==> src/rtl/eprisc_io_pkg.sv <==
// Shared definitions for the epRISC I/O controller: register map, STATUS bit
// positions and the serial state encoding.
package eprisc_io_pkg;

    localparam logic [2:0] REG_STATUS  = 3'd0;
    localparam logic [2:0] REG_RXDATA  = 3'd1;
    localparam logic [2:0] REG_TXDATA  = 3'd2;
    localparam logic [2:0] REG_CONTROL = 3'd3;
    localparam logic [2:0] REG_ID      = 3'd4;

    localparam int ST_NOT_EMPTY = 0;
    localparam int ST_OVERRUN   = 1;
    localparam int ST_FRAMING   = 2;
    localparam int ST_TX_BUSY   = 3;
    localparam int ST_FULL      = 4;

    typedef enum logic [1:0] {IDLE, START, DATA, STOP} serial_state_t;

endpackage

==> src/rtl/eprisc_uart_rx.sv <==
// 8N1 UART receiver: input synchronizer, start/data/stop state machine and
// bit timing. Emits a one-cycle valid or framing-error strobe per frame.
module eprisc_uart_rx
    import eprisc_io_pkg::*;
#(
    parameter int CLKS_PER_BIT = 256
) (
    input  logic       clk,
    input  logic       rst_n,
    input  logic       flush,
    input  logic       rx,
    output logic [7:0] data,
    output logic       valid,
    output logic       frame_err
);

    localparam int CW = (CLKS_PER_BIT > 2) ? $clog2(CLKS_PER_BIT) : 1;
    localparam logic [CW-1:0] BIT_LAST  = CW'(CLKS_PER_BIT - 1);
    localparam logic [CW-1:0] HALF_LAST = CW'(CLKS_PER_BIT / 2 - 1);

    serial_state_t state, state_n;
    logic          rx_meta, rx_sync, rx_prev;
    logic [CW-1:0] cnt, cnt_n;
    logic [2:0]    bit_idx, bit_n;
    logic [7:0]    shift, shift_n;
    logic          valid_n, err_n;

    // NOTE: every register below is sequential state, so it is written with <= only.
    always_ff @(posedge clk) begin
        if (!rst_n) begin
            rx_meta   <= 1'b1;
            rx_sync   <= 1'b1;
            rx_prev   <= 1'b1;
            state     <= IDLE;
            cnt       <= '0;
            bit_idx   <= '0;
            shift     <= '0;
            valid     <= 1'b0;
            frame_err <= 1'b0;
        end else begin
            rx_meta   <= rx;
            rx_sync   <= rx_meta;
            rx_prev   <= rx_sync;
            state     <= state_n;
            cnt       <= cnt_n;
            bit_idx   <= bit_n;
            shift     <= shift_n;
            valid     <= valid_n;
            frame_err <= err_n;
        end
    end

    // NOTE: all outputs of this block get a default first so no latch is inferred.
    always_comb begin
        state_n = state;
        cnt_n   = cnt + 1'b1;
        bit_n   = bit_idx;
        shift_n = shift;
        valid_n = 1'b0;
        err_n   = 1'b0;
        unique case (state)
            IDLE: begin
                cnt_n = '0;
                if (rx_prev && !rx_sync) state_n = START;
            end
            START: begin
                if (cnt == HALF_LAST) begin
                    cnt_n   = '0;
                    bit_n   = '0;
                    state_n = rx_sync ? IDLE : DATA;
                end
            end
            DATA: begin
                if (cnt == BIT_LAST) begin
                    cnt_n   = '0;
                    shift_n = {rx_sync, shift[7:1]};
                    if (bit_idx == 3'd7) state_n = STOP;
                    else                 bit_n   = bit_idx + 3'd1;
                end
            end
            STOP: begin
                if (cnt == BIT_LAST) begin
                    cnt_n   = '0;
                    state_n = IDLE;
                    valid_n = rx_sync;
                    err_n   = !rx_sync;
                end
            end
            default: state_n = IDLE;
        endcase
        if (flush) begin
            state_n = IDLE;
            cnt_n   = '0;
            valid_n = 1'b0;
            err_n   = 1'b0;
        end
    end

    assign data = shift;

endmodule

==> src/rtl/eprisc_io_controller.sv <==
// epRISC I/O controller: byte-wide bus slave with a register file, RX FIFO,
// UART transmitter and an RX-pending interrupt.
module eprisc_io_controller
    import eprisc_io_pkg::*;
#(
    parameter int          CLKS_PER_BIT = 256,
    parameter int          RX_DEPTH     = 4,
    parameter logic [7:0]  DEVICE_ID    = 8'hE5
) (
    input  logic       iBoardClock,
    input  logic       iBoardReset,
    input  logic       oBusClock,
    input  logic [1:0] oBusSelect,
    input  logic [7:0] oBusMOSI,
    output logic [7:0] iBusMISO,
    output logic       iBusInterrupt,
    input  logic       iTTLSerialRX,
    input  logic       iTTLSerialRST,
    output logic       oTTLSerialTX
);

    localparam int PW = $clog2(RX_DEPTH);
    localparam int CW = (CLKS_PER_BIT > 2) ? $clog2(CLKS_PER_BIT) : 1;
    localparam logic [CW-1:0] BIT_LAST = CW'(CLKS_PER_BIT - 1);
    localparam logic [PW:0]   FIFO_MAX = (PW + 1)'(RX_DEPTH);

    // Bus framing
    logic       bus_clk_q, selected, bus_rise, edge2;
    logic [1:0] edge_cnt;
    logic       cmd_write;
    logic [2:0] cmd_addr;
    logic       wr_strobe, rd_strobe, status_rd;

    // Registers, FIFO, TX
    logic [7:0] control, status, rd_data;
    logic       overrun, ferr;
    logic [7:0] fifo_mem [RX_DEPTH];
    logic [PW-1:0] wr_ptr, rd_ptr;
    logic [PW:0]   count;
    logic       empty, full, push, pop;
    logic       tx_busy, tx_line, tx_load;
    logic [CW-1:0] tx_cnt;
    logic [3:0] tx_bit;
    logic [8:0] tx_frame;
    logic [7:0] rx_data;
    logic       rx_valid, rx_err;

    eprisc_uart_rx #(.CLKS_PER_BIT(CLKS_PER_BIT)) u_rx (
        .clk      (iBoardClock),
        .rst_n    (iBoardReset),
        .flush    (iTTLSerialRST),
        .rx       (iTTLSerialRX),
        .data     (rx_data),
        .valid    (rx_valid),
        .frame_err(rx_err)
    );

    assign selected  = (oBusSelect == 2'b01);
    assign bus_rise  = oBusClock && !bus_clk_q;
    assign edge2     = selected && bus_rise && (edge_cnt == 2'd1);
    assign wr_strobe = edge2 && cmd_write;
    assign rd_strobe = edge2 && !cmd_write;
    assign status_rd = rd_strobe && (cmd_addr == REG_STATUS);

    assign empty   = (count == '0);
    assign full    = (count == FIFO_MAX);
    assign pop     = rd_strobe && (cmd_addr == REG_RXDATA) && !empty;
    // A simultaneous pop frees the slot, so a push into a full FIFO still lands.
    assign push    = rx_valid && (!full || pop);
    assign tx_load = wr_strobe && (cmd_addr == REG_TXDATA) && !tx_busy;

    always_ff @(posedge iBoardClock) begin
        if (!iBoardReset) begin
            bus_clk_q <= 1'b0;
            edge_cnt  <= '0;
            cmd_write <= 1'b0;
            cmd_addr  <= '0;
        end else begin
            bus_clk_q <= oBusClock;
            if (!selected) begin
                edge_cnt <= '0;
            end else if (bus_rise && edge_cnt != 2'd2) begin
                edge_cnt <= edge_cnt + 2'd1;
                if (edge_cnt == 2'd0) begin
                    cmd_write <= oBusMOSI[7];
                    cmd_addr  <= oBusMOSI[2:0];
                end
            end
        end
    end

    always_comb begin
        status               = '0;
        status[ST_NOT_EMPTY] = !empty;
        status[ST_OVERRUN]   = overrun;
        status[ST_FRAMING]   = ferr;
        status[ST_TX_BUSY]   = tx_busy;
        status[ST_FULL]      = full;
    end

    always_comb begin
        rd_data = '0;
        case (cmd_addr)
            REG_STATUS:  rd_data = status;
            REG_RXDATA:  rd_data = empty ? 8'h00 : fifo_mem[rd_ptr];
            REG_CONTROL: rd_data = control;
            REG_ID:      rd_data = DEVICE_ID;
            default:     rd_data = '0;
        endcase
    end

    always_ff @(posedge iBoardClock) begin
        if (!iBoardReset) begin
            control       <= '0;
            overrun       <= 1'b0;
            ferr          <= 1'b0;
            iBusMISO      <= '0;
            iBusInterrupt <= 1'b0;
        end else begin
            if (wr_strobe && cmd_addr == REG_CONTROL) control <= oBusMOSI;
            if (rd_strobe) iBusMISO <= rd_data;
            // A set arriving with the clearing STATUS read wins so no event is lost.
            if (status_rd) begin
                overrun <= 1'b0;
                ferr    <= 1'b0;
            end
            if (rx_valid && full && !pop) overrun <= 1'b1;
            if (rx_err) ferr <= 1'b1;
            iBusInterrupt <= control[0] && !empty;
        end
    end

    always_ff @(posedge iBoardClock) begin
        if (!iBoardReset || iTTLSerialRST) begin
            wr_ptr <= '0;
            rd_ptr <= '0;
            count  <= '0;
        end else begin
            if (push) wr_ptr <= wr_ptr + 1'b1;
            if (pop)  rd_ptr <= rd_ptr + 1'b1;
            if (push && !pop)      count <= count + 1'b1;
            else if (pop && !push) count <= count - 1'b1;
        end
    end

    // NOTE: FIFO storage has no reset; the pointers and count define validity.
    always_ff @(posedge iBoardClock) begin
        if (push) fifo_mem[wr_ptr] <= rx_data;
    end

    always_ff @(posedge iBoardClock) begin
        if (!iBoardReset || iTTLSerialRST) begin
            tx_busy  <= 1'b0;
            tx_line  <= 1'b1;
            tx_cnt   <= '0;
            tx_bit   <= '0;
            tx_frame <= '0;
        end else if (tx_load) begin
            tx_busy  <= 1'b1;
            tx_line  <= 1'b0;
            tx_cnt   <= '0;
            tx_bit   <= '0;
            tx_frame <= {1'b1, oBusMOSI};
        end else if (tx_busy) begin
            if (tx_cnt == BIT_LAST) begin
                tx_cnt <= '0;
                if (tx_bit == 4'd9) begin
                    tx_busy <= 1'b0;
                end else begin
                    tx_bit   <= tx_bit + 4'd1;
                    tx_line  <= tx_frame[0];
                    tx_frame <= {1'b0, tx_frame[8:1]};
                end
            end else begin
                tx_cnt <= tx_cnt + 1'b1;
            end
        end
    end

    assign oTTLSerialTX = tx_line;

endmodule

==> config.mk <==
export PLATFORM = asap7
export DESIGN_NAME = eprisc_io_controller
export DESIGN_NICKNAME = d
export VERILOG_FILES = /design/src/rtl/eprisc_io_pkg.sv /design/src/rtl/eprisc_uart_rx.sv /design/src/rtl/eprisc_io_controller.sv
export SDC_FILE = /design/constraint.sdc
export NUM_CORES = 1
export LEC_CHECK = 0
export BUFFER_PORTS_ARGS = -buffer_cell BUFx2_ASAP7_75t_R
export CAP_MARGIN = 20
export CORE_ASPECT_RATIO = 2
export CORE_MARGIN = 1
export CORE_UTILIZATION = 45
export CORNER = TC
export CTS_BUF_LIST = BUFx2_ASAP7_75t_R
export DETAILED_ROUTE_END_ITERATION = 7
export PLACE_DENSITY_LB_ADDON = 0.25
export SLEW_MARGIN = 0
export SYNTH_ARGS = -nofsm -noshare
export SYNTH_HDL_FRONTEND = slang
export SYNTH_SLANG_ARGS = --single-unit
==> constraint.sdc <==
# times in ps, capacitances in fF
create_clock -name iBoardClock -period 330 [get_ports iBoardClock]
set_input_delay 66 -clock iBoardClock [delete_from_list [all_inputs] [get_ports iBoardClock]]
set_output_delay 66 -clock iBoardClock [all_outputs]
set_load 1 [all_outputs]
==> results.json, run 1 <==
{
  "status": "completed",
  "io_pins": 25,
  "cts.sinks": 116,
  "skew_ps": 7.19,
  "clock_latency_ps": 82,
  "grt_pass1_wl_mm": 2.33,
  "place.gp.congestion": 0.573,
  "synth.most_common_cell": "DFFHQNx1",
  "maxCapViolCount": 0,
  "core_area_um2": 165,
  "drtAntennaViolNets": 0,
  "p_int_mw": 0.503,
  "routed_wl_mm": 1.49,
  "p_sw_mw": 0.180,
  "fillers": 867,
  "htree_levels": 4,
  "switching_share": 0.264,
  "p_comb_frac": 0.043,
  "grt.m3_usage": 0.196,
  "vias": 5135,
  "hold_viol": 0,
  "rsz0062_at_grt": "false",
  "synthTopCellsByArea": "DFFHQNx1 (44%), NAND2x1 (9.2%), OA211x2 (6.3%)",
  "start_util": 0.462,
  "p_seq_frac": 0.615,
  "start_kind": "flip-flop",
  "crit_fanout": 17,
  "hp-class": "in -> reg",
  "holdWs_ps": 12.1,
  "slowest_delay_ps": 64,
  "arrival_ps": 390,
  "drtPass1Iterations": 4,
  "synth_top_area_cell": "DFFHQNx1",
  "seq_area_um2": 33.8,
  "ys_seq_elements": 116,
  "synth-async-reset-ratio": 0,
  "grt_max_degree": 33,
  "dpl.hpwl_mm": 1.10,
  "cpMaxStageDelayCell": "DFFHQNx1",
  "setup_tns_ps": 0,
  "yosysWarnings": 1,
  "final_max_slew_viol_count": 0,
  "drt_iter0_drc": 136,
  "synth_cells": 577,
  "ys_types": 33,
  "cts_tree": "done",
  "cts_resized": 0,
  "critPathRequiredTime_ps": 397,
  "reg2reg_slack_ps": 7,
  "timing.final.crit_share": 0.979,
  "clkPwrFrac": 0.342,
  "post-route-min-period_ps": 323,
  "synthesis.nets": 592,
  "syn_to_final_growth_pct": 11.3,
  "ys_seq_area_frac": 0.444,
  "numCtsBuffers": 17,
  "grtUsagem2": 0.146,
  "synthTopCellsByCount": "DFFHQNx1 (116), NAND2x1 (80), INVx1 (71)",
  "maxSlewHeadroom": 0.543,
  "multiInputGateArea_um2": 36.8,
  "worstPathCellList": "OR5x1 > OR3x2 > OR2x2 > OR3x1 > BUFx3 > NAND2x1 > OA211x2",
  "max_freq_mhz": 3100,
  "drc_errors": 0,
  "syn_area_per_cell_um2": 0.132,
  "final-setup-viol-count": 0,
  "diodes": 0,
  "finalNetCount": 640,
  "p_per_area_nw_per_um2": 8060,
  "worst_pin_slew_ps": 146,
  "synth.top_cell.area_share": 0.444,
  "row_count": 67,
  "cts.path.max_buffers": 2,
  "top_usage_layer": "M3",
  "irDropWorstVdd_mv": 2.27,
  "fp.dieW_um": 11.2,
  "synthFlopType": "DFFHQNx1",
  "clk_pin_slew_ps": 33,
  "grt_overflow": 0,
  "clock_tree.root_cell": "BUFx2",
  "leakage_nw": 82.9,
  "crit_type": "reg -> reg",
  "wire_per_inst_um": 1.92,
  "grt_pass1_vias": 4898,
  "io_buffers": 24,
  "die-area_um2": 229,
  "routed_via_density": 6.65,
  "drive_gt1_frac": 0.328,
  "grtUsagem4": 0.0236,
  "die_h_um": 20.4,
  "track_usage": 0.0821,
  "netlist_area_um2": 76.2,
  "endpoint_kind": "flip-flop"
}
## per-stage QoR
step	worst slack (ps)	instance area, um^2	instances	total power, mW	utilization
after floorplan	2.24	76.2	577	0.460	-
after global placement	10.8	82.1	734	0.468	0.497
after detailed placement	6.75	82.1	734	0.468	0.497
after CTS	3.97	84.5	768	0.685	0.512
after global routing	0.782	84.8	772	0.699	0.514
final	7.05	84.8	772	0.683	0.514
## power groups by stage
stage                     clock (mW)  sequential (mW)  combinational, mW
after floorplan                    0            0.438             0.0220
after global placement             0            0.439             0.0290
after detailed placement           0            0.439             0.0292
after CTS                      0.235            0.420             0.0297
after global routing           0.247            0.420             0.0311
final                          0.234            0.420             0.0296
## state kept, by name, indices dropped and copies added (netlist names), 2 cells and up, named ones only
signal,cells
cmd_addr,3
u_rx.cnt,8
u_rx.data,8
iBusMISO,8
u_rx.state,2
tx_bit,4
count,3
rd_ptr,2
control,8
edge_cnt,2
fifo_mem,32
tx_frame,9
u_rx.bit_idx,3
tx_cnt,8
wr_ptr,2
## cell families after synthesis
family | after synthesis | share of synthesized area
AND/OR/NAND/NOR | 205 | 0.248
AO/OA/AOI/OAI | 144 | 0.212
flip-flops | 116 | 0.444
buffers and inverters | 101 | 0.0732
XOR/XNOR | 11 | 0.0233
## critical path, delay by kind of cell (launching register included)
kind / cells / cell delay [ps]
compound gates: 1 / 29
flops: 1 / 64
buf+inv: 1 / 33
simple gates: 5 / 177
## cell type report
type / count / area share
clock buffers: 20 / 0.0172
well taps: 134 / 0.0461
multi-input cells: 360 / 0.434
inverters: 71 / 0.0366
flip-flops and latches: 116 / 0.399
clock inverters: 12 / 0.00962
repair buffers: 59 / 0.0577
## worst paths after layout
kind | from | end | cells after the start
min reg2reg | u_rx.rx_meta$_SDFF_PN1_ | u_rx.rx_sync$_SDFF_PN1_ | 1
max reg2reg | u_rx.cnt[2]$_SDFF_PP0_ | u_rx.data[0]$_SDFFE_PN0P_ | 7
min | iTTLSerialRX | u_rx.rx_meta$_SDFF_PN1_ | 4
max | u_rx.cnt[2]$_SDFF_PP0_ | u_rx.data[0]$_SDFFE_PN0P_ | 7
## layer usage
metal | up-vias | wire [um]
M1 | 2072 | -
M2 | 2827 | 500
M3 | 203 | 870
M4 | 33 | 76
M5 | 0 | 38
M6 | 0 | 0
M7 | - | 0
## layout by cell type, fill, tap and decap left out, types with 4 or more instances in the layout
cell	n
AO32x1	6
OA211x2	41
XNOR2x2	4
INVx3	4
OAI21x1	8
AO21x1	27
AND2x2	27
OR4x1	5
AO221x1	8
AOI21x1	20
AND3x1	30
OR2x2	5
DFFHQNx1	116
NOR2x1	12
INVx1	71
OR3x1	16
OA21x2	29
AND4x1	17
BUFx3	31
BUFx2	46
NAND2x1	80
INVx2	6
XOR2x2	6
## timing repair
| item | in CTS | in global routing |
|---|---|---|
| setup buffers | 0 | 4 |
| endpoints found under the hold margin | 2 | 0 |
| endpoints found under the setup margin | 0 | 8 |
| hold buffers | 2 | 0 |
Note: power is estimated with default switching activity, not from simulation.
==> run 2, diff against run 1 <==
--- a/config.mk
+++ b/config.mk
@@ -7,6 +7,8 @@
 export LEC_CHECK = 0
 export BUFFER_PORTS_ARGS = -buffer_cell BUFx2_ASAP7_75t_R
 export CAP_MARGIN = 20
+export CELL_PAD_IN_SITES_DETAIL_PLACEMENT = 1
+export CELL_PAD_IN_SITES_GLOBAL_PLACEMENT = 1
 export CORE_ASPECT_RATIO = 2
 export CORE_MARGIN = 1
 export CORE_UTILIZATION = 45
@@ -14,6 +16,7 @@
 export CTS_BUF_LIST = BUFx2_ASAP7_75t_R
 export DETAILED_ROUTE_END_ITERATION = 7
 export PLACE_DENSITY_LB_ADDON = 0.25
+export REMOVE_ABC_BUFFERS = 1
 export SLEW_MARGIN = 0
 export SYNTH_ARGS = -nofsm -noshare
 export SYNTH_HDL_FRONTEND = slang
==> run 2 against run 1 <==
Sequential share of layout area grew 0.069 points. Total power grew 0.68%. Count of clock-buffer cells in the layout shrank 3. Critical path type unchanged. Critical endpoint is now tx_bit[3]$_SDFFE_PP0P_. Largest power group unchanged.
==> results.json, run 2 (synthesized netlist as in run 1, its figures left out) <==
{
  "post-place-ws_ps": 7.16,
  "routed_via_density": 6.44,
  "core_area_um2": 165,
  "grt_pass1_wl_mm": 2.42,
  "instances_no_fill": 768,
  "dpl.hpwl_mm": 1.12,
  "design_area_um2": 84.7,
  "rsz0062_at_grt": "false",
  "final_cell_mix": "DFFHQNx1 (116), NAND2x1 (80), INVx1 (71)",
  "cts.path.max_buffers": 2,
  "arrival_ps": 378,
  "final-setup-viol-count": 0,
  "status": "completed",
  "fillers": 1152,
  "clk_pin_slew_ps": 36,
  "grt_overflow": 0,
  "skew_ps": 7.63,
  "crit_type": "reg -> reg",
  "cts_tree": "done",
  "reg_top3": "fifo_mem x32, tx_frame x9",
  "track_usage": 0.0842,
  "drive_gt1_frac": 0.323,
  "timing.final.crit_share": 0.938,
  "wire_per_inst_um": 1.94,
  "endpoint_kind": "flip-flop",
  "final_common_cell": "DFFHQNx1",
  "start_util": 0.462,
  "vias": 4944,
  "reg2reg_slack_ps": 20,
  "critPathRequiredTime_ps": 399,
  "numCtsBuffers": 17,
  "maxSlewHeadroom": 0.662,
  "setup_tns_ps": 0,
  "setup_slack_ps": 20.5,
  "cts_setup_buffers": 0,
  "ctsHoldBuffers": 2,
  "irDropWorstVdd_mv": 2.42,
  "maxCapViolCount": 0,
  "hp-class": "in -> reg",
  "finalCoreUtilization": 0.513,
  "row_count": 67,
  "max_freq_mhz": 3230,
  "clock_latency_ps": 83,
  "p_per_area_nw_per_um2": 8120,
  "clock_tree.root_cell": "BUFx2",
  "fp.dieW_um": 11.2,
  "holdWs_ps": 9.86,
  "largest_reg_flops": 32,
  "cts_resized": 0,
  "drtPass1Iterations": 4,
  "dp.cells": 734,
  "finalNetCount": 636,
  "syn_to_final_growth_pct": 11.1,
  "routed_wl_mm": 1.49,
  "cts.sinks": 116,
  "io_pins": 25,
  "die_h_um": 20.4,
  "worst_pin_slew_ps": 108,
  "dpl_cell_area_um2": 82.2,
  "total_power_mw": 0.688,
  "grt_pass1_vias": 5226,
  "leakage_nw": 82.7,
  "diodes": 0,
  "final_max_slew_viol_count": 0,
  "hold_viol": 0,
  "crit_fanout": 4,
  "htree_levels": 4,
  "top_register": "fifo_mem",
  "post-route-min-period_ps": 310,
  "die-area_um2": 229,
  "start_kind": "flip-flop",
  "drc_errors": 0,
  "drt_iter0_drc": 132,
  "grt_max_degree": 33,
  "place.gp.congestion": 0.542,
  "drtAntennaViolNets": 0,
  "io_buffers": 24
}
run 2: per-layer routing:
layer | track usage | routed length (um) | part of all wire
M3 | 0.201 | 870 | 0.58
M5 | 0.0326 | 56 | 0.038
M4 | 0.0218 | 50 | 0.034
M7 | 0 | 0 | 0
M2 | 0.147 | 514 | 0.34
M6 | 0 | 0 | 0
run 2: worst paths after layout:
path | from | end | depth (start not counted)
setup / recovery | tx_cnt[3]$_SDFFE_PP0P_ | tx_bit[3]$_SDFFE_PP0P_ | 6
hold / removal | iTTLSerialRX | u_rx.rx_meta$_SDFF_PN1_ | 4
setup reg to reg | tx_cnt[3]$_SDFFE_PP0P_ | tx_bit[3]$_SDFFE_PP0P_ | 6
hold reg to reg | u_rx.rx_meta$_SDFF_PN1_ | u_rx.rx_sync$_SDFF_PN1_ | 1
run 2: worst max-delay path: stages, from the launching register on:
cell and delay, ps:
DFFHQNx1 69, OR4x1 44, OR5x1 60, OR3x1 38, OR4x1 47, XNOR2x1 17
AND2x4 20
run 2: layout make-up:
cell class / count / area (um^2) / share of cell area
sequential: 116 / 33.8 / 0.399
multi-input combinational: 360 / 36.8 / 0.435
clock inverter: 15 / 1.12 / 0.0133
clock buffer: 17 / 1.24 / 0.0146
inverter: 71 / 3.11 / 0.0367
tap: 134 / 3.91 / 0.0461
timing repair buffer: 55 / 4.67 / 0.0551
run 2: power breakdown:
| part | total [mW] | leakage [nW] | internal, mW | switching [mW] |
|---|---|---|---|---|
| registers | 0.420 | 25.3 | 0.416 | 0.00351 |
| clock network | 0.239 | 2.36 | 0.0693 | 0.169 |
| logic | 0.0295 | 55.0 | 0.0139 | 0.0155 |
| total | 0.688 | 82.7 | 0.500 | 0.188 |
==> run 3, diff against run 2 <==
--- a/config.mk
+++ b/config.mk
@@ -11,7 +11,7 @@
 export CELL_PAD_IN_SITES_GLOBAL_PLACEMENT = 1
 export CORE_ASPECT_RATIO = 2
 export CORE_MARGIN = 1
-export CORE_UTILIZATION = 45
+export CORE_UTILIZATION = 35
 export CORNER = TC
 export CTS_BUF_LIST = BUFx2_ASAP7_75t_R
 export DETAILED_ROUTE_END_ITERATION = 7
==> run 3 against run 2 <==
Worst hold slack improved by 2.9 ps. Flip-flop and latch count did not move. Cell area rose by 0.59%. Clock power fell by 11%. Critical path depth did not move. Via count barely moved. Register-to-register slack got worse by 2 ps. First-iteration DRC count fell by 11%. Combinational power barely moved. Cell count rose by 2.5%. Critical path type unchanged.
==> results.json, run 3 (synthesized netlist as in run 1, its figures left out) <==
{
  "status": "completed",
  "hold_viol": 0,
  "row_count": 77,
  "hp-class": "in -> reg",
  "max_freq_mhz": 3210,
  "top_usage_layer": "M2",
  "path_buf_inv": 0,
  "drt_iter0_drc": 118,
  "path_common_cell": "OR4x1",
  "grtUsagem4": 0.0201,
  "post-route-min-period_ps": 311,
  "routed_via_density": 6.29,
  "reg2reg_slack_ps": 19,
  "crit_fanout": 4,
  "grt_max_degree": 42,
  "cts_tree": "done",
  "critPathRequiredTime_ps": 398,
  "switching_share": 0.252,
  "cpMaxStageDelayCell": "DFFHQNx1",
  "io_pins": 25,
  "skew_ps": 6.93,
  "finalCoreUtilization": 0.395,
  "seq_area_um2": 33.8,
  "p_seq_frac": 0.634,
  "final_max_slew_viol_count": 0,
  "multiInputGateArea_um2": 36.8,
  "drtAntennaViolNets": 0,
  "grt.m3_usage": 0.124,
  "cts.sinks": 116,
  "grt_pass1_vias": 4815,
  "htree_levels": 4,
  "r2r_cells": 6,
  "numCtsBuffers": 17,
  "io_buffers": 24,
  "arrival_ps": 379,
  "die-area_um2": 284,
  "leakage_nw": 83.0,
  "dpl.hpwl_mm": 1.02,
  "critical_path.top_delay_family": "simple AND/OR/NAND/NOR gates",
  "hp-start": "iTTLSerialRX",
  "place.gp.congestion": 0.505,
  "r2r-start": "tx_cnt[4]$_SDFFE_PP0P_",
  "dp.cells": 756,
  "grtUsagem2": 0.149,
  "diodes": 0,
  "crit_type": "reg -> reg",
  "fillers": 1305,
  "vias": 4948,
  "track_usage": 0.0639,
  "final_cell_mix": "DFFHQNx1 (116), NAND2x1 (80), INVx1 (71)",
  "path_depth": 6,
  "worst_pin_slew_ps": 101,
  "cts.path.max_buffers": 2,
  "clk_pin_slew_ps": 31,
  "start_util": 0.354,
  "p_comb_frac": 0.045,
  "rsz0062_at_grt": "false",
  "grt_pass1_wl_mm": 2.32,
  "syn_to_final_growth_pct": 11.7,
  "clock_latency_ps": 81,
  "grt_overflow": 0,
  "p_int_mw": 0.496,
  "p_per_area_nw_per_um2": 7790,
  "finalNetCount": 638,
  "start_kind": "flip-flop",
  "hold-path-cell-count": 4,
  "slowest_delay_ps": 64,
  "worstPathCellList": "OR4x1 > OR5x1 > OR3x1 > OR4x1 > XNOR2x1 > AND2x4",
  "wire_per_inst_um": 1.80,
  "maxSlewHeadroom": 0.686,
  "largest_reg_flops": 32,
  "reg_top3": "fifo_mem x32, tx_frame x9",
  "top_register": "fifo_mem",
  "die_h_um": 22.9,
  "p_sw_mw": 0.167,
  "hold_end": "u_rx.rx_meta$_SDFF_PN1_",
  "core_area_um2": 216,
  "reg2reg_to": "tx_bit[3]$_SDFFE_PP0P_",
  "endpoint_kind": "flip-flop",
  "timing.final.crit_share": 0.944,
  "routed_wl_mm": 1.42,
  "maxCapViolCount": 0,
  "instances_no_fill": 787,
  "final-setup-viol-count": 0,
  "irDropWorstVdd_mv": 3.34,
  "cts_resized": 0,
  "post-place-ws_ps": 5.29,
  "drive_gt1_frac": 0.322,
  "final_common_cell": "DFFHQNx1",
  "clkPwrFrac": 0.322,
  "clock_tree.root_cell": "BUFx2",
  "setup_slack_ps": 18.5,
  "fp.dieW_um": 12.4,
  "drtPass1Iterations": 4,
  "drc_errors": 0
}
[run 3: worst reg2reg max path: stages, from the launching register on]
cell      delay (ps)
DFFHQNx1          64
OR4x1             53
OR5x1             62
OR3x1             37
OR4x1             47
XNOR2x1           17
AND2x4            20
[run 3: routing by layer]
| metal | routed length [um] | part of all wire |
|---|---|---|
| M6 | 0 | 0 |
| M5 | 24 | 0.017 |
| M4 | 76 | 0.054 |
| M2 | 619 | 0.44 |
| M7 | 0 | 0 |
| M3 | 698 | 0.49 |
[run 3: worst max-delay path by stage]
stage	from	slack, ps	to
2_1_floorplan	oBusClock	-25	tx_cnt[5]$_SDFFE_PP0P_
3_3_place_gp	oBusClock	6	count[1]$_SDFFE_PP0P_
3_5_place_dp	oBusClock	5	iBusMISO[6]$_SDFFE_PN0P_
4_1_cts	tx_cnt[4]$_SDFFE_PP0P_	17	tx_bit[3]$_SDFFE_PP0P_
5_1_grt	tx_cnt[4]$_SDFFE_PP0P_	9	tx_bit[3]$_SDFFE_PP0P_
6_report	tx_cnt[4]$_SDFFE_PP0P_	19	tx_bit[3]$_SDFFE_PP0P_
[run 3: area by class of cell]
type	count	share of cell area
clock buffer	19	0.0163
clock inverter	10	0.00702
inverter	71	0.0365
multi-input combinational	360	0.432
sequential	116	0.397
tap	154	0.0527
timing repair buffer	57	0.0582
[run 3: what timing repair did]
action                    4_1_cts  5_1_grt
hold buffers                    2        0
hold endpoints to repair        2        0
setup buffers                   0        0
[run 3: power groups by stage]
stage | clock (mW) | combinational, mW | sequential, mW
6_report | 0.213 | 0.0296 | 0.420
5_1_grt | 0.233 | 0.0314 | 0.420
4_1_cts | 0.220 | 0.0298 | 0.420
3_5_place_dp | 0 | 0.0293 | 0.438
3_3_place_gp | 0 | 0.0293 | 0.438
2_1_floorplan | 0 | 0.0184 | 0.439
[run 3: stage by stage]
| step | total power, mW | area (um^2) | hold WS, ps | TNS [ps] |
|---|---|---|---|---|
| 2_1_floorplan | 0.457 | 73.8 | 45.1 | -303 |
| 5_1_grt | 0.685 | 85.2 | 1.43 | 0 |
| 4_1_cts | 0.670 | 85.2 | 6.07 | 0 |
| 3_5_place_dp | 0.468 | 83.1 | 46.6 | 0 |
| 6_report | 0.663 | 85.2 | 12.8 | 0 |
| 3_3_place_gp | 0.468 | 83.1 | 46.2 | 0 |
